File: src/rtl/sd_pkg.sv
// Shared types and constants for the SPI-mode SD card initialization sequencer:
// FSM states, command selection, command encodings and failure codes.
package sd_pkg;

  typedef enum logic [2:0] {
    ST_IDLE    = 3'd0,
    ST_POWERUP = 3'd1,
    ST_ISSUE   = 3'd2,
    ST_WAIT    = 3'd3,
    ST_EVAL    = 3'd4,
    ST_GAP     = 3'd5,
    ST_READY   = 3'd6,
    ST_ERROR   = 3'd7
  } state_e;

  typedef enum logic [2:0] {
    SEL_CMD0   = 3'd0,
    SEL_CMD8   = 3'd1,
    SEL_CMD55  = 3'd2,
    SEL_ACMD41 = 3'd3,
    SEL_CMD58  = 3'd4
  } cmd_sel_e;

  typedef enum logic [2:0] {
    ERR_NONE           = 3'd0,
    ERR_CMD0_FAIL      = 3'd1,
    ERR_CMD8_BAD       = 3'd2,
    ERR_ACMD41_TIMEOUT = 3'd3,
    ERR_R1_REJECT      = 3'd4,
    ERR_CMD58_FAIL     = 3'd5,
    ERR_RESP_TIMEOUT   = 3'd6
  } err_e;

  localparam logic [5:0] CMD0_IDX   = 6'd0;
  localparam logic [5:0] CMD8_IDX   = 6'd8;
  localparam logic [5:0] CMD55_IDX  = 6'd55;
  localparam logic [5:0] ACMD41_IDX = 6'd41;
  localparam logic [5:0] CMD58_IDX  = 6'd58;

  localparam logic [6:0] CRC_CMD0      = 7'h4A;
  localparam logic [6:0] CRC_CMD8      = 7'h43;
  localparam logic [6:0] CRC_CMD55     = 7'h32;
  localparam logic [6:0] CRC_ACMD41_V2 = 7'h3B;
  localparam logic [6:0] CRC_ACMD41_V1 = 7'h72;
  localparam logic [6:0] CRC_CMD58     = 7'h7E;

  localparam logic [31:0] CMD8_ARG       = 32'h0000_01AA;
  localparam logic [31:0] ACMD41_ARG_HCS = 32'h4000_0000;

  typedef struct packed {
    logic [5:0]  idx;
    logic [31:0] arg;
    logic [6:0]  crc;
    logic        long_resp;  // 5-byte R3/R7 response instead of bare R1
  } cmd_word_t;

  function automatic cmd_word_t encode_cmd(input cmd_sel_e sel, input logic v2);
    cmd_word_t w;
    w = '{idx: CMD0_IDX, arg: 32'h0, crc: CRC_CMD0, long_resp: 1'b0};
    unique case (sel)
      SEL_CMD0:   w = '{idx: CMD0_IDX,  arg: 32'h0,    crc: CRC_CMD0,  long_resp: 1'b0};
      SEL_CMD8:   w = '{idx: CMD8_IDX,  arg: CMD8_ARG, crc: CRC_CMD8,  long_resp: 1'b1};
      SEL_CMD55:  w = '{idx: CMD55_IDX, arg: 32'h0,    crc: CRC_CMD55, long_resp: 1'b0};
      SEL_ACMD41: w = '{idx: ACMD41_IDX,
                        arg: v2 ? ACMD41_ARG_HCS : 32'h0,
                        crc: v2 ? CRC_ACMD41_V2 : CRC_ACMD41_V1,
                        long_resp: 1'b0};
      SEL_CMD58:  w = '{idx: CMD58_IDX, arg: 32'h0,    crc: CRC_CMD58, long_resp: 1'b1};
      default:    w = '{idx: CMD0_IDX,  arg: 32'h0,    crc: CRC_CMD0,  long_resp: 1'b0};
    endcase
    return w;
  endfunction

endpackage

File: src/rtl/sd_init_sequencer_if.sv
// Request/response bundle between the init sequencer (master) and the
// single-command SD command controller (slave).
// Handshake: master holds cmd/arg/crc/nresponse stable and pulses cmd_start for
// one cycle; slave answers with a one-cycle cmd_done carrying r1 (and r_tail for
// 5-byte responses). There is no backpressure; one command is in flight at a time.
interface sd_init_sequencer_if #(
  parameter int MEMORY_SIZE_IN_BYTES = 64
);
  localparam int NRW = $clog2(MEMORY_SIZE_IN_BYTES);

  logic [5:0]     cmd;
  logic [31:0]    arg;
  logic [6:0]     crc;
  logic [NRW-1:0] nresponse;
  logic           cmd_start;
  logic           cmd_done;
  logic [7:0]     r1;
  logic [31:0]    r_tail;

  modport master (
    output cmd, arg, crc, nresponse, cmd_start,
    input  cmd_done, r1, r_tail
  );

  modport slave (
    input  cmd, arg, crc, nresponse, cmd_start,
    output cmd_done, r1, r_tail
  );
endinterface

File: src/rtl/sd_cycle_timer.sv
// Loadable down-counter; expired_o is high while the count sits at zero, so a
// load of N-1 makes the owning state last exactly N cycles.
module sd_cycle_timer #(
  parameter int W = 17
) (
  input  logic         clk,
  input  logic         rst_n,
  input  logic         load_i,
  input  logic [W-1:0] load_value_i,
  output logic [W-1:0] value_o,
  output logic         expired_o
);

  logic [W-1:0] count_q, count_d;

  always_comb begin
    count_d = count_q;
    if (load_i) begin
      count_d = load_value_i;
    end else if (count_q != '0) begin
      count_d = count_q - 1'b1;
    end
  end

  always_ff @(posedge clk or negedge rst_n) begin
    if (!rst_n) begin
      count_q <= '0;
    end else begin
      count_q <= count_d;
    end
  end

  assign value_o   = count_q;
  assign expired_o = (count_q == '0);

endmodule

File: src/rtl/sd_init_sequencer.sv
// SPI-mode SD card init sequencer: CMD0, CMD8, CMD55/ACMD41 polling, CMD58,
// issued one at a time through the command controller bundle.
module sd_init_sequencer
  import sd_pkg::*;
#(
  parameter int MEMORY_SIZE_IN_BYTES = 64,
  parameter int POWERUP_CYCLES       = 4096,
  parameter int CMD0_RETRIES         = 8,
  parameter int ACMD41_RETRIES       = 1024,
  parameter int POLL_GAP_CYCLES      = 256,
  parameter int RESP_TIMEOUT_CYCLES  = 65536
) (
  input  logic                clk,
  input  logic                rst_n,
  input  logic                init_start,
  sd_init_sequencer_if.master bus,
  output logic                busy,
  output logic                ready,
  output logic                error,
  output logic [2:0]          err_code,
  output logic                card_v2,
  output logic                card_hc,
  output logic [2:0]          dbg_state
);

  localparam int NRW = $clog2(MEMORY_SIZE_IN_BYTES);
  localparam int TW  = $clog2(RESP_TIMEOUT_CYCLES + POWERUP_CYCLES + POLL_GAP_CYCLES + 1);
  localparam int RW  = $clog2(CMD0_RETRIES + ACMD41_RETRIES + 1);

  state_e         state_q, state_d;
  cmd_sel_e       cur_cmd_q, cur_cmd_d;
  err_e           err_q, err_d;
  logic [RW-1:0]  retry_q, retry_d;
  logic           v2_q, v2_d;
  logic           hc_q, hc_d;
  logic [7:0]     r1_q, r1_d;
  logic [31:0]    tail_q, tail_d;
  logic           start_q, start_d;
  logic [5:0]     cmd_q;
  logic [31:0]    arg_q;
  logic [6:0]     crc_q;
  logic [NRW-1:0] nresp_q;

  logic           t_load;
  logic [TW-1:0]  t_value;
  logic [TW-1:0]  timer_value;
  logic           t_expired;
  cmd_word_t      next_word;

  // One timer serves POWERUP, WAIT and GAP; each state loads it on entry.
  sd_cycle_timer #(.W(TW)) u_timer (
    .clk          (clk),
    .rst_n        (rst_n),
    .load_i       (t_load),
    .load_value_i (t_value),
    .value_o      (timer_value),
    .expired_o    (t_expired)
  );

  always_comb begin
    state_d   = state_q;
    cur_cmd_d = cur_cmd_q;
    err_d     = err_q;
    retry_d   = retry_q;
    v2_d      = v2_q;
    hc_d      = hc_q;
    r1_d      = r1_q;
    tail_d    = tail_q;
    start_d   = 1'b0;
    t_load    = 1'b0;
    t_value   = '0;
    unique case (state_q)
      ST_IDLE, ST_READY, ST_ERROR: begin
        if (init_start) begin
          state_d = ST_POWERUP;
          err_d   = ERR_NONE;
          retry_d = '0;
          v2_d    = 1'b0;
          hc_d    = 1'b0;
          t_load  = 1'b1;
          t_value = TW'(POWERUP_CYCLES - 1);
        end
      end
      ST_POWERUP: begin
        if (t_expired) begin
          cur_cmd_d = SEL_CMD0;
          state_d   = ST_ISSUE;
        end
      end
      ST_ISSUE: begin
        start_d = 1'b1;
        t_load  = 1'b1;
        t_value = TW'(RESP_TIMEOUT_CYCLES - 1);
        state_d = ST_WAIT;
      end
      ST_WAIT: begin
        // A response arriving in the expiry cycle still counts.
        if (bus.cmd_done) begin
          r1_d    = bus.r1;
          tail_d  = bus.r_tail;
          state_d = ST_EVAL;
        end else if (t_expired) begin
          err_d   = ERR_RESP_TIMEOUT;
          state_d = ST_ERROR;
        end
      end
      ST_EVAL: begin
        unique case (cur_cmd_q)
          SEL_CMD0: begin
            if (r1_q == 8'h01) begin
              retry_d   = '0;
              cur_cmd_d = SEL_CMD8;
              state_d   = ST_ISSUE;
            end else if (retry_q >= RW'(CMD0_RETRIES - 1)) begin
              err_d   = ERR_CMD0_FAIL;
              state_d = ST_ERROR;
            end else begin
              retry_d = retry_q + 1'b1;
              state_d = ST_ISSUE;
            end
          end
          SEL_CMD8: begin
            if (r1_q == 8'h01 && tail_q[11:0] == 12'h1AA) begin
              v2_d      = 1'b1;
              cur_cmd_d = SEL_CMD55;
              state_d   = ST_ISSUE;
            end else if (r1_q[2]) begin
              v2_d      = 1'b0;
              cur_cmd_d = SEL_CMD55;
              state_d   = ST_ISSUE;
            end else begin
              err_d   = ERR_CMD8_BAD;
              state_d = ST_ERROR;
            end
          end
          SEL_CMD55: begin
            if (r1_q[7:1] == 7'd0) begin
              cur_cmd_d = SEL_ACMD41;
              state_d   = ST_ISSUE;
            end else begin
              err_d   = ERR_R1_REJECT;
              state_d = ST_ERROR;
            end
          end
          SEL_ACMD41: begin
            if (r1_q == 8'h00) begin
              if (v2_q) begin
                cur_cmd_d = SEL_CMD58;
                state_d   = ST_ISSUE;
              end else begin
                state_d = ST_READY;
              end
            end else if (r1_q == 8'h01) begin
              if (retry_q >= RW'(ACMD41_RETRIES - 1)) begin
                err_d   = ERR_ACMD41_TIMEOUT;
                state_d = ST_ERROR;
              end else begin
                retry_d = retry_q + 1'b1;
                t_load  = 1'b1;
                t_value = TW'(POLL_GAP_CYCLES - 1);
                state_d = ST_GAP;
              end
            end else begin
              err_d   = ERR_R1_REJECT;
              state_d = ST_ERROR;
            end
          end
          SEL_CMD58: begin
            if (r1_q == 8'h00) begin
              hc_d    = tail_q[30];
              state_d = ST_READY;
            end else begin
              err_d   = ERR_CMD58_FAIL;
              state_d = ST_ERROR;
            end
          end
          default: begin
            err_d   = ERR_R1_REJECT;
            state_d = ST_ERROR;
          end
        endcase
      end
      ST_GAP: begin
        if (t_expired) begin
          cur_cmd_d = SEL_CMD55;
          state_d   = ST_ISSUE;
        end
      end
      default: state_d = ST_IDLE;
    endcase
  end

  assign next_word = encode_cmd(cur_cmd_d, v2_d);

  always_ff @(posedge clk or negedge rst_n) begin
    if (!rst_n) begin
      state_q   <= ST_IDLE;
      cur_cmd_q <= SEL_CMD0;
      err_q     <= ERR_NONE;
      retry_q   <= '0;
      v2_q      <= 1'b0;
      hc_q      <= 1'b0;
      r1_q      <= '0;
      tail_q    <= '0;
      start_q   <= 1'b0;
      cmd_q     <= '0;
      arg_q     <= '0;
      crc_q     <= '0;
      nresp_q   <= '0;
    end else begin
      state_q   <= state_d;
      cur_cmd_q <= cur_cmd_d;
      err_q     <= err_d;
      retry_q   <= retry_d;
      v2_q      <= v2_d;
      hc_q      <= hc_d;
      r1_q      <= r1_d;
      tail_q    <= tail_d;
      start_q   <= start_d;
      // Command fields settle on ISSUE entry and hold until the next ISSUE.
      if (state_d == ST_ISSUE) begin
        cmd_q   <= next_word.idx;
        arg_q   <= next_word.arg;
        crc_q   <= next_word.crc;
        nresp_q <= next_word.long_resp ? NRW'(4) : '0;
      end
    end
  end

  assign bus.cmd       = cmd_q;
  assign bus.arg       = arg_q;
  assign bus.crc       = crc_q;
  assign bus.nresponse = nresp_q;
  assign bus.cmd_start = start_q;

  assign busy      = (state_q == ST_POWERUP) || (state_q == ST_ISSUE) || (state_q == ST_WAIT) ||
                     (state_q == ST_EVAL) || (state_q == ST_GAP);
  assign ready     = (state_q == ST_READY);
  assign error     = (state_q == ST_ERROR);
  assign err_code  = err_q;
  assign card_v2   = v2_q;
  assign card_hc   = hc_q;
  assign dbg_state = state_q;

  logic unused_ok;
  assign unused_ok = ^{tail_q[31], tail_q[29:12], timer_value};

endmodule

File: src/flat_wrapper.sv
// flat-port wrapper written by rule: the top's interface ports become plain ports
module sd_init_sequencer_flat import sd_pkg::*;
#(
  parameter int MEMORY_SIZE_IN_BYTES = 64,
  parameter int POWERUP_CYCLES       = 4096,
  parameter int CMD0_RETRIES         = 8,
  parameter int ACMD41_RETRIES       = 1024,
  parameter int POLL_GAP_CYCLES      = 256,
  parameter int RESP_TIMEOUT_CYCLES  = 65536
)
  (clk, rst_n, init_start, busy, ready, error, err_code, card_v2, card_hc, dbg_state, bus_cmd, bus_arg, bus_crc, bus_nresponse, bus_cmd_start, bus_cmd_done, bus_r1, bus_r_tail);
  sd_init_sequencer_if #(.MEMORY_SIZE_IN_BYTES(MEMORY_SIZE_IN_BYTES)) bus_i ();
  input  logic clk;
  input  logic rst_n;
  input  logic init_start;
  output logic busy;
  output logic ready;
  output logic error;
  output logic [2:0] err_code;
  output logic card_v2;
  output logic card_hc;
  output logic [2:0] dbg_state;
  output wire logic [$bits(bus_i.cmd)-1:0] bus_cmd;
  output wire logic [$bits(bus_i.arg)-1:0] bus_arg;
  output wire logic [$bits(bus_i.crc)-1:0] bus_crc;
  output wire logic [$bits(bus_i.nresponse)-1:0] bus_nresponse;
  output wire logic [$bits(bus_i.cmd_start)-1:0] bus_cmd_start;
  input wire logic [$bits(bus_i.cmd_done)-1:0] bus_cmd_done;
  input wire logic [$bits(bus_i.r1)-1:0] bus_r1;
  input wire logic [$bits(bus_i.r_tail)-1:0] bus_r_tail;
  assign bus_cmd = bus_i.cmd;
  assign bus_arg = bus_i.arg;
  assign bus_crc = bus_i.crc;
  assign bus_nresponse = bus_i.nresponse;
  assign bus_cmd_start = bus_i.cmd_start;
  assign bus_i.cmd_done = bus_cmd_done;
  assign bus_i.r1 = bus_r1;
  assign bus_i.r_tail = bus_r_tail;
  sd_init_sequencer #(.MEMORY_SIZE_IN_BYTES(MEMORY_SIZE_IN_BYTES), .POWERUP_CYCLES(POWERUP_CYCLES), .CMD0_RETRIES(CMD0_RETRIES), .ACMD41_RETRIES(ACMD41_RETRIES), .POLL_GAP_CYCLES(POLL_GAP_CYCLES), .RESP_TIMEOUT_CYCLES(RESP_TIMEOUT_CYCLES)) u_core (.clk(clk), .rst_n(rst_n), .init_start(init_start), .bus(bus_i), .busy(busy), .ready(ready), .error(error), .err_code(err_code), .card_v2(card_v2), .card_hc(card_hc), .dbg_state(dbg_state));
endmodule
File: config.mk
export PLATFORM = ihp-sg13g2
export DESIGN_NAME = sd_init_sequencer_flat
export DESIGN_NICKNAME = d
export VERILOG_FILES = /design/src/rtl/sd_pkg.sv /design/src/rtl/sd_init_sequencer_if.sv /design/src/rtl/sd_cycle_timer.sv /design/src/rtl/sd_init_sequencer.sv /design/src/flat_wrapper.sv
export SDC_FILE = /design/constraint.sdc
export NUM_CORES = 1
export LEC_CHECK = 0
export ABC_AREA = 1
export BUFFER_PORTS_ARGS = -buffer_cell sg13g2_buf_2
export CAP_MARGIN = 20
export CORE_AREA = 25 25 142 145
export DETAILED_ROUTE_END_ITERATION = 8
export DIE_AREA = 0 0 167 170
export PLACE_DENSITY = 0.8
export REMOVE_ABC_BUFFERS = 1
export SLEW_MARGIN = 20
export SYNTH_ARGS = -nofsm -noshare
export SYNTH_HDL_FRONTEND = slang
export SYNTH_SLANG_ARGS = --single-unit
File: constraint.sdc
create_clock -name clk -period 2 [get_ports clk]
set_clock_uncertainty 0.05 [all_clocks]
set_input_delay 0.2 -clock clk [delete_from_list [all_inputs] [get_ports clk]]
set_output_delay 0.2 -clock clk [all_outputs]
set_load 0.02 [all_outputs]
## After elaboration in Yosys (flattened, before gate mapping)

Cells that the tools add are included.

| storage, ports and cells | value |
|---|---|
| flip-flop bits (word level) | 130 |
| input port bits | 44 |
| logic and storage cells | 149 |

| operators by class | value |
|---|---|
| $add $sub $neg | 2 |
| magnitude comparators | 2 |
| eq/ne operators | 35 |
| multiplexer cells | 76 |
| reductions and logical operators | 20 |

Operator list:

| operator | number |
|---|---|
| $pmux 46 s4 | 1 |
| $mux 3 | 32 |
| $mux 17 | 5 |
| $mux 11 | 6 |
| $pmux 17 s3 | 1 |
| $pmux 3 s5 | 3 |
| $pmux 11 s2 | 2 |
| $mux 31 | 1 |
| $ne 3x3->1 const B | 8 |
| $eq 3x2->1 const B | 7 |
| $eq 3x3->1 const B | 6 |
| $pmux 3 s3 | 2 |
| $logic_not 17->1 | 1 |
| $reduce_bool 17->1 | 1 |
| $sub 17x1->17 const B | 1 |
| $mux 1 | 14 |
| $eq 12x9->1 const B | 1 |
| $mux 12 | 1 |
| $pmux 3 s4 | 1 |
| $reduce_and 12->1 | 1 |
| $add 11x1->11 const B | 1 |
| $ge 11x10->1 const B | 1 |
| $ge 11x3->1 const B | 1 |
| $eq 3x1->1 const B | 3 |
| 23 further kinds | 34 |

## Longest topological paths before layout

Gate-level depths: netlist of the first run.

| logic depth | value |
|---|---|
| depth in word-level cells | 8 |
| mapped depth | 18 |
| gate-level depth less buffers | 17 |

## Hierarchy

A second synthesis of the first run with hierarchy kept.

| unflattened totals | value |
|---|---|
| cells, all modules | 544 |
| area total of the unflattened synthesis | 7,671.2 um2 |

Modules (own cells, without submodules):

| module | times used | cells each | area an instance (um2) | seq. area each (um2) |
|---|---|---|---|---|
| sd_init_sequencer | 1 | 423 | 5,929.4 | 2,792.4 |
| sd_cycle_timer | 1 | 121 | 1,741.8 | 832.8 |

## Least setup slack after synthesis of the first run

OpenSTA, ideal clock, no wires.

| path | value |
|---|---|
| path kind | flip-flop to flip-flop |
| start point | register u_core.u_timer.count_q[4] (netlist: u_core.u_timer.value_o[4]) |
| end point | register u_core.cmd_q[4] (netlist: u_core.bus.cmd[4]) |
| setup time | 120 ps |
| arrival time | 1,546 ps |
| required time | 1,830 ps |
| path slack | 284 ps |
| stages on the path, launching flop included | 14 |
| path buffers | 1 |
| period minus slack after synthesis | 1,716 ps |
| cells stage by stage | dfrbpq_1 nor3_2 inv_2 nor3_2 nand4_1 nor3_2 nand3_1 nor2_2 nor2_2 nor2_2 nand2_2 buf_8 a21oi_1 nand2_1 |

| on the way | value |
|---|---|
| word-level cells in the longest chain between the ends | 5 |
| elaborated cells on any way between the ends | 14 |

Ends and longest elaborated chain:

| what | line | RTL |
|---|---|---|
| start, declared | sd_cycle_timer.sv:14 | `logic [W-1:0] count_q, count_d;` |
| start signal, assigned | sd_cycle_timer.sv:29 | `count_q <= count_d;` |
| $logic_not 17->1 * | sd_cycle_timer.sv:34 | `assign expired_o = (count_q == '0);` |
| $mux 3, on equally long branches | sd_init_sequencer.sv:184, sd_init_sequencer.sv:85, sd_init_sequencer.sv:102 |  |
| $pmux 3 s3 / $mux 3 (equally long branches) | sd_init_sequencer.sv:72, sd_init_sequencer.sv:98 |  |
| $eq 3x3->1 (tied with other cells) | sd_pkg.sv:60 | `unique case (sel)` |
| $pmux 46 s4 / $eq 3x2->1 (equally long branches) | sd_pkg.sv:60, sd_init_sequencer.sv:221 |  |
| end signal, assigned | sd_init_sequencer.sv:222 | `cmd_q <= next_word.idx;` |
| end, declared | sd_init_sequencer.sv:39 | `logic [5:0] cmd_q;` |

Mark *: on every way between the ends. The rest lies on a longest branch, timed or not.
A chain may end at the register's enable or synchronous reset.

## Final worst setup path of the first run

| path | value |
|---|---|
| start point | register u_core.u_timer.count_q[0] (netlist: u_core.u_timer.value_o[0]) |
| end point | register u_core.crc_q[0] (netlist: u_core.bus.crc[0]) |

| on the way | value |
|---|---|
| word-level cells in the longest chain between the ends | 5 |
| elaborated cells on any way between the ends | 14 |

Ends and longest elaborated chain:

| what | line | RTL |
|---|---|---|
| $logic_not 17->1 * | sd_cycle_timer.sv:34 |  |
| $mux 3, on equally long branches | sd_init_sequencer.sv:184, sd_init_sequencer.sv:85, sd_init_sequencer.sv:102 |  |
| $pmux 3 s3 / $mux 3 (equally long branches) | sd_init_sequencer.sv:72, sd_init_sequencer.sv:98 |  |
| $eq 3x3->1 (tied with other cells) | sd_pkg.sv:60 |  |
| $pmux 46 s4 / $eq 3x2->1 (equally long branches) | sd_pkg.sv:60, sd_init_sequencer.sv:221 |  |
| end signal, assigned | sd_init_sequencer.sv:224 | `crc_q <= next_word.crc;` |
| end, declared | sd_init_sequencer.sv:41 | `logic [6:0] crc_q;` |

Marks and branches as above.

==> run_results.csv, run 1 <==
group,metric,value,unit
synth,synth.ff_latch_count,74,
drt,vias,3542,
power_and_ir_drop,power,4.850,mW
critical_path,r2r-start,"u_core.u_timer.value_o[0]",
sta,setup_viol_count_final,0,
floorplan,dieArea,0.02839,mm2
drt,drc,0,
power_and_ir_drop,irDropWorstVdd,14680,uV
critical_path,start_kind,"register",
run_status,violations,"max-fanout violations",
floorplan,die_y,170,um
grt,grt_pass1_wl,21960,um
clocking,cts_buffers,17,
finish,utilization,63.48,%
drt,wl_per_cell,22.43,um
sta,final_max_slew_viol_count,0,
clocking,clkLatencyLatePin,0.33,ns
finish,nNetsFinal,670,
grt,grt_pass1_vias,3479,
sta,fin_crit,1.848,ns
run_status,status,"complete, but fails checks",
sta,hold_viol_final,0,
clocking,path_clk_slew,0.03,ns
finish,multi_input_area,0.002751,mm2
grt,use_metal2,17.88,%
synth,yosys_warnings,1,
synth,synth_area_leader_cell,"dfrbpq_1",
drt,first_pass_iters,4,
sta,fmax,541.1,MHz
clocking,cts_tree,"done",
clocking,clk_path_buf_depth,2,
critical_path,endpoint_kind,"register",
floorplan,start_util,52.57,%
synth,synthTopCellsByArea,"dfrbpq_1 (51%), nand2_1 (7.9%), inv_1 (5.9%)",
synth,yosysTopAreaCellShare,50.66,%
synth,synth_area,0.007156,mm2
grt,grt.overflow.total,0,
clocking,cts-root-buf,"buf_4",
clocking,cts_sinks,74,
drt,drt-initial-drc-count,258,
sta,tightest_slew,0.2349,ns
synth,synth_seq_area_share,50.66,%
grt,antenna_found_initial,0,
sta,maxSlewHeadroom,90.63,%
drt,wl,14130,um
grt,metal3_usage,9.748,%
hold_path,min-delay-start,"bus_r_tail[3]",
grt,grt_max_degree,17,
critical_path,cp-startpoint,"u_core.u_timer.value_o[0]",
finish,drive_gt1_share,16.83,%
hold_path,hold_class,"in2reg",
synth,synth.most_common_cell,"nand2_1",
floorplan,core.rowCount,31,
sta,setup_tns,0,ns
critical_path,worstPathRequired,2.16,ns
finish,fillers,678,
synth,synth_ff_type,"dfrbpq_1",
power_and_ir_drop,leakage,367.2,nW
synth,synth_area_per_cell,14.17,um2
synth,synthDistinctLibCells,30,
grt,grt_use_total,6.669,%
floorplan,well_tap_count,0,
drt,ant_nets,0,
critical_path,crit_fanout,7,
critical_path,critPathKind,"reg2reg",
sta,period_share,92.40,%
floorplan,ioPinCount,107,
drt,vias_per_cell,5.622,
floorplan,fp.dieW,167,um
synth,synthTopCellsByCount,"nand2_1 (78), inv_1 (77), dfrbpq_1 (74), nor2_1 (55), buf_1 (45)",
floorplan,core-area,0.01361,mm2
synth,syn_inst,505,
finish,area_growth,20.74,%
grt,metal4_usage,0.04777,%
placement,placed_cells,580,
finish,regArea,0.003625,mm2
critical_path,cp_data_arrival_time,2.00,ns
finish,instances_no_fill,630,
run,max_cap_violations,0,
grt,grt.busiest_layer,"Metal2",
placement,routabilityCongestion,0.5135,
clocking,htreeDepth,4,
placement,io_buffers,56,
placement,hpwl,11060,um
finish,diodes,0,
power_and_ir_drop,p_per_area,561.4,mW/mm2
sta,drv_fanout,1,
## critical path, stage by stage, from the launching register on
cell and delay (ns):
dfrbpq_1 0.20, nor2_2 0.07, nand3_1 0.14, nor3_2 0.14
nand4_1 0.20, nor3_2 0.17, nand3_1 0.11, buf_4 0.10
nor2_2 0.07, nor2_2 0.05, nor2_2 0.05, nand2_2 0.06
buf_8 0.10, buf_2 0.09, nand2_1 0.04, nand3_1 0.08
## sequential cells by signal, summed over array words and instances (netlist names)
name,flops
u_core.bus.arg,2
u_core.bus.cmd,4
u_core.bus.cmd_start,1
u_core.bus.crc,6
u_core.bus.nresponse,1
u_core.card_hc,1
u_core.card_v2,1
u_core.cur_cmd_q,3
u_core.dbg_state,3
u_core.err_code,3
u_core.r1_q,8
u_core.retry_q,11
u_core.tail_q,13
u_core.u_timer.value_o,17
## timing repair
action,4_1_cts,5_1_grt
setup buffers,0,7
resized for setup,0,7
endpoints found under the setup margin,0,15
endpoints found under the hold margin,18,2
hold buffers,18,2
## power by group
part           switching, mW  internal, mW  total [mW]
Combinational          0.698         0.439        1.14
Clock                  0.383         0.611       0.994
Sequential             0.143          2.58        2.72
Total                   1.22          3.63        4.85
## final timing paths
check / endpoint / slack [ns] / cells past startpoint
worst min register to register: u_core.bus.crc[1] / 0.24 / 1
max in group asynchronous: u_core.tail_q[1] / 1.24 / 4
worst max register to register: u_core.bus.crc[0] / 0.15 / 15
min in group asynchronous: u_core.r1_q[0] / 0.23 / 2
worst max-delay path: u_core.bus.crc[0] / 0.15 / 15
worst min-delay path: u_core.tail_q[3] / 0.02 / 2
## routing by layer
layer | routed length (um) | up-vias
Metal1 | - | 1849
Metal2 | 8046 | 1588
Metal3 | 5560 | 101
Metal4 | 496 | 4
Metal5 | 26 | -
## cell families (layout without fill, tap and decap cells)
kind of cell / Yosys count / after routing / synth area share, %
AO/OA/AOI/OAI: 75 / 75 / 9.785
multiplexers: 8 / 8 / 2.028
flip-flops: 74 / 74 / 50.66
AND/OR/NAND/NOR: 216 / 216 / 25.20
buffers and inverters: 125 / 220 / 11.00
other: 1 / 31 / 0.1014
XOR/XNOR: 6 / 6 / 1.217
## layout make-up
class	count	share of cell area [%]
Sequential cell	74	41.96
Multi-Input combinational cell	305	31.84
Timing Repair Buffer	118	13.63
Inverter	79	5.061
Clock buffer	17	4.536
Tie cell	31	2.604
Clock inverter	6	0.3780
## cells in the final DEF, fill, tap and decap left out
cell type / synthesis / routed
and2_1: 1 / 1
a22oi_1: 4 / 4
nor2b_1: 7 / 6
dlygate4sd3_1: 0 / 20
nor3_2: 4 / 4
inv_2: 1 / 1
buf_4: 0 / 2
buf_8: 1 / 17
buf_1: 45 / 32
nand2_2: 3 / 4
a21o_1: 2 / 2
tielo: 1 / 31
and3_1: 1 / 1
nor2b_2: 0 / 1
dfrbpq_1: 74 / 74
a21oi_1: 31 / 31
nor3_1: 5 / 5
mux2_1: 8 / 8
xnor2_1: 5 / 5
nand3_1: 31 / 31
inv_4: 1 / 1
nand2b_1: 5 / 5
xor2_1: 1 / 1
nor4_1: 2 / 2
nor2_2: 9 / 11
o21ai_1: 37 / 37
inv_1: 77 / 83
a21oi_2: 1 / 1
nor2_1: 55 / 53
nand4_1: 13 / 13
buf_2: 0 / 64
nand3b_1: 1 / 1
or2_1: 1 / 1
nand2_1: 78 / 77
## per-stage QoR
| stage | setup WS, ns | hold slack (ns) | area (um2) |
|---|---|---|---|
| floorplan | -0.1650 | 0.2219 | 7024 |
| global placement | 0.1900 | 0.2264 | 7791 |
| detailed placement | 0.08509 | 0.2289 | 7791 |
| CTS | 0.06086 | 0.0005687 | 8510 |
| global route | -0.03921 | 0.001195 | 8640 |
| finish | 0.1520 | 0.01927 | 8640 |
Power figures use the tool's default switching activity.
==> run 2: changes to the inputs <==
--- a/config.mk
+++ b/config.mk
@@ -8,12 +8,13 @@
 export ABC_AREA = 1
 export BUFFER_PORTS_ARGS = -buffer_cell sg13g2_buf_2
 export CAP_MARGIN = 20
-export CORE_AREA = 25 25 142 145
+export CORE_AREA = 25 25 145 148
 export DETAILED_ROUTE_END_ITERATION = 8
-export DIE_AREA = 0 0 167 170
+export DIE_AREA = 0 0 170 173
 export PLACE_DENSITY = 0.8
 export REMOVE_ABC_BUFFERS = 1
 export SLEW_MARGIN = 20
 export SYNTH_ARGS = -nofsm -noshare
 export SYNTH_HDL_FRONTEND = slang
+export SYNTH_HIERARCHICAL = 1
 export SYNTH_SLANG_ARGS = --single-unit
==> run_results.csv, run 2 <==
group,metric,value,unit
synth,synth_ff_type,"dfrbpq_1",
critical_path,cp-startpoint,"u_core/u_timer/value_o[0]",
finish,instances_no_fill,717,
finish,final_cell_mix,"nand2_1 (108), buf_1 (77), dfrbpq_1 (73)",
clocking,cts-root-buf,"buf_4",
sta,setup_viol_count_final,17,
critical_path,path_common_cell,"nor3_2",
floorplan,fp.dieW,170,um
drt,vias,3967,
critical_path,worstPathRequired,2.16,ns
drt,route.metal3.wl,6228,um
clocking,cts_tree,"done",
critical_path,worstPathBufferInverterCount,6,
finish,largest_reg_flops,17,
synth,synth_area,0.007671,mm2
critical_path,critPathKind,"reg2reg",
grt,grt_max_degree,17,
critical_path,crit_fanout,3,
drt,wl_metal4,706,um
finish,final_area,0.009653,mm2
finish,nNetsFinal,757,
sta,final_max_slew_viol_count,0,
clocking,htreeDepth,4,
drt,ant_nets,0,
floorplan,die_y,173,um
floorplan,well_tap_count,0,
synth,yosys_warnings,5,
sta,maxSlewHeadroom,90.65,%
grt,antenna_found_initial,0,
finish,diodes,0,
synth,synthTopCellsByArea,"dfrbpq_1 (47%), nand2_1 (11%), nor2_1 (4.9%)",
hold_path,hold_class,"in2reg",
clocking,clk_path_buf_depth,2,
drt,vias_per_cell,5.533,
finish,area_growth,25.83,%
clocking,clkLatencyLatePin,0.33,ns
sta,tightest_slew,0.2343,ns
floorplan,core-area,0.01446,mm2
drt,wl,16020,um
critical_path,endpoint_kind,"register",
finish,fillers,732,
synth,yosysTopAreaCellShare,47.26,%
critical_path,cpMaxStageDelayCell,"dfrbpq_2",
sta,rsz0062_at_grt,"true",
sta,hold_viol_final,0,
floorplan,start_util,53.06,%
synth,synth_area_leader_cell,"dfrbpq_1",
hold_path,min-delay-start,"bus_r_tail[8]",
sta,period_share,118.0,%
floorplan,dieArea,0.02941,mm2
drt,drt-metal2-wl,9074,um
drt,drt-initial-drc-count,292,
power_and_ir_drop,leakage,360.2,nW
critical_path,path_delay_family,"simple AND/OR/NAND/NOR gates",
synth,synth.most_common_cell,"nand2_1",
critical_path,start_kind,"register",
drt,drc,0,
placement,place_area,0.008500,mm2
run,max_cap_violations,0,
drt,first_pass_iters,5,
placement,io_buffers,56,
synth,synth_area_per_cell,14.10,um2
grt,grt_pass1_wl,25560,um
grt,grt.overflow.total,0,
placement,placed_cells,648,
power_and_ir_drop,irDropWorstVdd,19360,uV
sta,fin_crit,2.359,ns
floorplan,ioPinCount,107,
critical_path,cp_data_arrival_time,2.52,ns
grt,grt_use_total,7.501,%
placement,hpwl,11930,um
grt,grt_pass1_vias,4000,
synth,synth.ff_latch_count,74,
drt,wl_per_cell,22.35,um
run_status,violations,"max-fanout violations, negative setup slack",
clocking,cts_buffers,17,
floorplan,core.rowCount,32,
synth,syn_inst,544,
placement,routabilityCongestion,0.5137,
finish,drive_gt1_share,23.01,%
synth,synthTopCellsByCount,"nand2_1 (121), dfrbpq_1 (74), nor2_1 (52), inv_1 (48), buf_1 (44)",
sta,setup_slack,-0.3591,ns
finish,final_common_cell,"nand2_1",
power_and_ir_drop,power,5.200,mW
power_and_ir_drop,p_per_area,538.7,mW/mm2
clocking,cts_sinks,74,
sta,fmax,423.9,MHz
critical_path,reg2reg_setup_slack,-0.36,ns
sta,drv_fanout,1,
run_status,status,"complete, but fails checks",
critical_path,max_stage_delay,0.19,ns
synth,synthDistinctLibCells,28,
synth,synth_seq_area_share,47.26,%
clocking,path_clk_slew,0.03,ns
critical_path,crit_chain,"nor2_2 > nand4_1 > nor3_2 > nand4_1 > nor3_2 > nand3_1 > buf_1 > nor3_2 > nand2_2 > inv_2 > inv_2 > nor3_2 > buf_2 > nor2_2 > a22oi_1 > buf_1 > nand3_1 > buf_1 > nor2_2 > nor2_1 > nand2_1 > nand2_1 > nand2_1",
critical_path,r2r-start,"u_core/u_timer/value_o[0]",
-- run 2: logic make-up after synthesis --
kind of cell	Yosys count	share of synthesized area, %
buffers and inverters	101	9.224
flip-flops	74	47.26
multiplexers	17	4.021
AO/OA/AOI/OAI	59	7.213
AND/OR/NAND/NOR	289	31.62
XOR/XNOR	3	0.5676
other	1	0.09461
-- run 2: worst reg2reg max path, stage delays in order, from the launching register on --
cell      delay [ns]
dfrbpq_2        0.19
nor2_2          0.07
nand4_1         0.16
nor3_2          0.14
nand4_1         0.18
nor3_2          0.13
nand3_1         0.11
buf_1           0.10
nor3_2          0.09
nand2_2         0.08
inv_2           0.04
inv_2           0.03
nor3_2          0.07
buf_2           0.11
nor2_2          0.04
a22oi_1         0.10
buf_1           0.09
nand3_1         0.13
buf_1           0.12
nor2_2          0.06
nor2_1          0.05
nand2_1         0.05
nand2_1         0.05
nand2_1         0.03
-- run 2: what timing repair did --
item	4_1_cts	5_1_grt
setup endpoints to repair	13	41
gates resized for setup	30	18
pin swaps	11	16
hold buffers	13	6
setup buffers	30	13
endpoints found under the hold margin	13	6
-- run 2: cell type report --
| cell class | count | area [um2] | area share (%) |
|---|---|---|---|
| flip-flops and latches | 74 | 3627 | 37.58 |
| multi-input cells | 368 | 3453 | 35.77 |
| repair buffers | 170 | 1633 | 16.92 |
| clock buffers | 17 | 391.9 | 4.060 |
| inverters | 50 | 283.0 | 2.932 |
| tie cells | 32 | 232.2 | 2.406 |
| clock inverters | 6 | 32.66 | 0.3383 |
-- run 2: worst paths after layout --
| kind | cells past startpoint | to |
|---|---|---|
| worst max-delay path | 23 | u_core/bus.crc[3] |
| min in group asynchronous | 1 | u_core/bus.crc[3] |
| worst max register to register | 23 | u_core/bus.crc[3] |
| max in group asynchronous | 3 | u_core/retry_q[3] |
| worst min-delay path | 3 | u_core/tail_q[8] |
| worst min register to register | 2 | u_core/bus.crc[0] |
-- run 2: routing by layer --
metal	share of wire [%]	track usage [%]	vias up
Metal2	57	20.08	1735
Metal1	-	-	2078
Metal4	4.4	0.04496	2
Metal5	0.081	0	-
Metal3	39	10.82	152
-- run 2: through the flow --
step                TNS [ns]  setup WS, ns  utilization (%)  hold WS, ns
detailed placement    -2.411       -0.2276            58.80       0.2362
floorplan             -4.235       -0.4025                -       0.2191
global route          -7.997       -0.5064            66.77     0.009304
global placement      -1.440       -0.1298            58.80       0.2276
finish                -4.551       -0.3591            66.77      0.01774
CTS                   -3.617       -0.2031            65.64    0.0002326
-- run 2: where the power goes --
group | internal, mW | switching, mW
Clock | 0.611 | 0.394
Sequential | 2.63 | 0.173
Combinational | 0.626 | 0.771
Total | 3.86 | 1.34
==> run 3: changes to the inputs <==
--- a/config.mk
+++ b/config.mk
@@ -8,10 +8,10 @@
 export ABC_AREA = 1
 export BUFFER_PORTS_ARGS = -buffer_cell sg13g2_buf_2
 export CAP_MARGIN = 20
-export CORE_AREA = 25 25 145 148
+export CORE_AREA = 25 25 148 151
 export DETAILED_ROUTE_END_ITERATION = 8
-export DIE_AREA = 0 0 170 173
-export PLACE_DENSITY = 0.8
+export DIE_AREA = 0 0 173 176
+export PLACE_DENSITY = 0.77
 export REMOVE_ABC_BUFFERS = 1
 export SLEW_MARGIN = 20
 export SYNTH_ARGS = -nofsm -noshare
==> run_results.csv, run 3 (synthesized netlist as in run 2, its figures left out) <==
group,metric,value,unit
critical_path,worstPathRequired,2.17,ns
sta,final_max_slew_viol_count,0,
clocking,clk_path_buf_depth,2,
grt,metal4_usage,0,%
grt,antenna_found_initial,0,
sta,fin_crit,2.259,ns
drt,vias_per_cell,5.330,
floorplan,core-area,0.01481,mm2
grt,metal3_usage,10.29,%
power_and_ir_drop,internal-power,3.840,mW
placement,place_area,0.008537,mm2
drt,drt-metal2-wl,9017,um
drt,vias,3795,
run_status,violations,"max-fanout violations, negative setup slack",
drt,ant_nets,0,
sta,tightest_slew,0.3476,ns
critical_path,crit_chain,"nor2_2 > nand4_1 > nor3_2 > nand4_1 > nor3_2 > nand3_1 > buf_1 > nor3_2 > nand2_2 > inv_2 > buf_2 > nor3_2 > nand2_1 > nand3_1 > nor3_2 > buf_1 > o21ai_1 > nor2_1 > nand2_2 > buf_8 > nand2_2 > nand2_2",
drt,first_pass_iters,5,
drt,route.metal3.wl,6227,um
floorplan,start_util,51.81,%
critical_path,cpMaxStageDelayCell,"dfrbpq_2",
sta,whs,0.01465,ns
critical_path,r2r-start,"u_core/u_timer/value_o[0]",
floorplan,core.rowCount,32,
clocking,cts_tree,"done",
grt,grt_pass1_vias,3919,
floorplan,fp.dieW,173,um
sta,hold_viol_final,0,
power_and_ir_drop,p_sw_share,25.56,%
critical_path,path_common_cell,"nor3_2",
sta,period_share,112.9,%
finish,nNetsFinal,752,
run_status,status,"complete, but fails checks",
grt,grt_pass1_wl,24510,um
drt,drc,0,
sta,setup_viol_count_final,15,
finish,final_cell_mix,"nand2_1 (105), buf_1 (74), dfrbpq_1 (72)",
grt,grt.overflow.total,0,
critical_path,rr_endpoint,"u_core/bus.arg[8]",
sta,setup_tns,-3.238,ns
finish,fillers,761,
finish,area_growth,24.72,%
critical_path,cp_data_arrival_time,2.43,ns
floorplan,die_y,176,um
clocking,path_clk_slew,0.03,ns
hold_path,hold_class,"in2reg",
power_and_ir_drop,combPwrFrac,25.9,%
floorplan,ioPinCount,107,
power_and_ir_drop,seq_power_share,54.3,%
run,max_cap_violations,0,
critical_path,r2r_cells,22,
finish,multi_input_area,0.003451,mm2
placement,routabilityCongestion,0.5016,
clocking,cts_buffers,17,
sta,setup_slack,-0.2586,ns
placement,io_buffers,56,
sta,rsz0062_at_grt,"true",
critical_path,critPathKind,"reg2reg",
finish,regArea,0.003629,mm2
finish,diodes,0,
drt,wl_metal4,406,um
drt,wl_per_cell,21.98,um
grt,grt_use_total,6.908,%
finish,utilization,64.62,%
critical_path,endpoint_kind,"register",
grt,grt_max_degree,17,
critical_path,cp-startpoint,"u_core/u_timer/value_o[0]",
critical_path,max_stage_delay,0.19,ns
drt,drt-initial-drc-count,235,
clocking,htreeDepth,4,
finish,final_common_cell,"nand2_1",
placement,hpwl,11850,um
floorplan,well_tap_count,0,
power_and_ir_drop,p_per_area,539.2,mW/mm2
critical_path,crit_fanout,8,
grt,grt.busiest_layer,"Metal2",
drt,wl,15650,um
power_and_ir_drop,power,5.159,mW
finish,largest_reg_flops,17,
grt,use_metal2,18.29,%
sta,fmax,442.8,MHz
critical_path,start_kind,"register",
clocking,clkLatencyLatePin,0.34,ns
power_and_ir_drop,irDropWorstVdd,7839,uV
sta,maxSlewHeadroom,86.14,%
critical_path,worstSetupEndpoint,"u_core/bus.arg[8]",
finish,final_area,0.009567,mm2
critical_path,reg2reg_setup_slack,-0.26,ns
power_and_ir_drop,leakage,385.8,nW
sta,drv_fanout,1,
power_and_ir_drop,p_switching,1.318,mW
finish,drive_gt1_share,22.89,%
power_and_ir_drop,pwr-share-clk,19.8,%
floorplan,dieArea,0.03045,mm2
clocking,cts-root-buf,"buf_4",
clocking,cts_sinks,74,
[run 3: cell types whose count changed in the layout (fill, tap and decap cells not counted), sizes merged]
cell,delta
buf,-5
[run 3: layout make-up]
| type | instances | area share [%] |
|---|---|---|
| timing repair buffer | 165 | 16.20 |
| inverter | 50 | 2.940 |
| tie | 32 | 2.427 |
| clock buffer | 17 | 4.096 |
| sequential | 74 | 37.93 |
| clock inverter | 6 | 0.3414 |
| multi-input combinational | 368 | 36.07 |
[run 3: timing repair]
item | CTS | global route
resized for setup | 23 | 20
pin swaps | 8 | 12
endpoints found under the hold margin | 6 | 13
setup buffers | 19 | 9
endpoints found under the setup margin | 13 | 24
hold buffers | 6 | 13
[run 3: worst min-delay path by stage]
stage,start,to,slack (ns),depth (start not counted)
after CTS,bus_r_tail[6],u_core/tail_q[6],0.001,2
after global routing,bus_r1[6],u_core/r1_q[6],0.0002,2
after floorplan,u_core/tail_q[8],u_core/tail_q[8],0.22,2
final,bus_r_tail[30],u_core/tail_q[30],0.01,2
after detailed placement,u_core/bus.crc[1],u_core/bus.crc[1],0.23,1
after global placement,u_core/bus.crc[1],u_core/bus.crc[1],0.22,1
[run 3: power groups by stage]
stage / sequential [mW] / combinational [mW] / clock, mW
finish: 2.80 / 1.34 / 1.02
global route: 2.84 / 1.49 / 1.10
CTS: 2.80 / 1.28 / 1.03
detailed placement: 2.82 / 1.22 / 0
global placement: 2.80 / 1.20 / 0
floorplan: 2.82 / 0.774 / 0
[run 3: through the flow]
stage / cells / worst slack (ns)
after floorplan: 524 / -0.4025
after global placement: 652 / -0.1413
after detailed placement: 652 / -0.1855
after CTS: 699 / -0.1433
after global routing: 712 / -0.4578
final: 712 / -0.2586
[run 3: worst max-delay path, delay by kind of cell, from the launching register on]
family / cells / cell delay, ns
and+or+nand+nor: 16 / 1.41
buffers and inverters: 5 / 0.41
DFF: 1 / 0.19
AOI/OAI and AO/OA: 1 / 0.08
[run 3: layer usage]
metal | up-vias | share of wire (%)
Metal1 | 2062 | -
Metal2 | 1661 | 58
Metal3 | 72 | 40
Metal4 | 0 | 2.6
Metal5 | - | 0
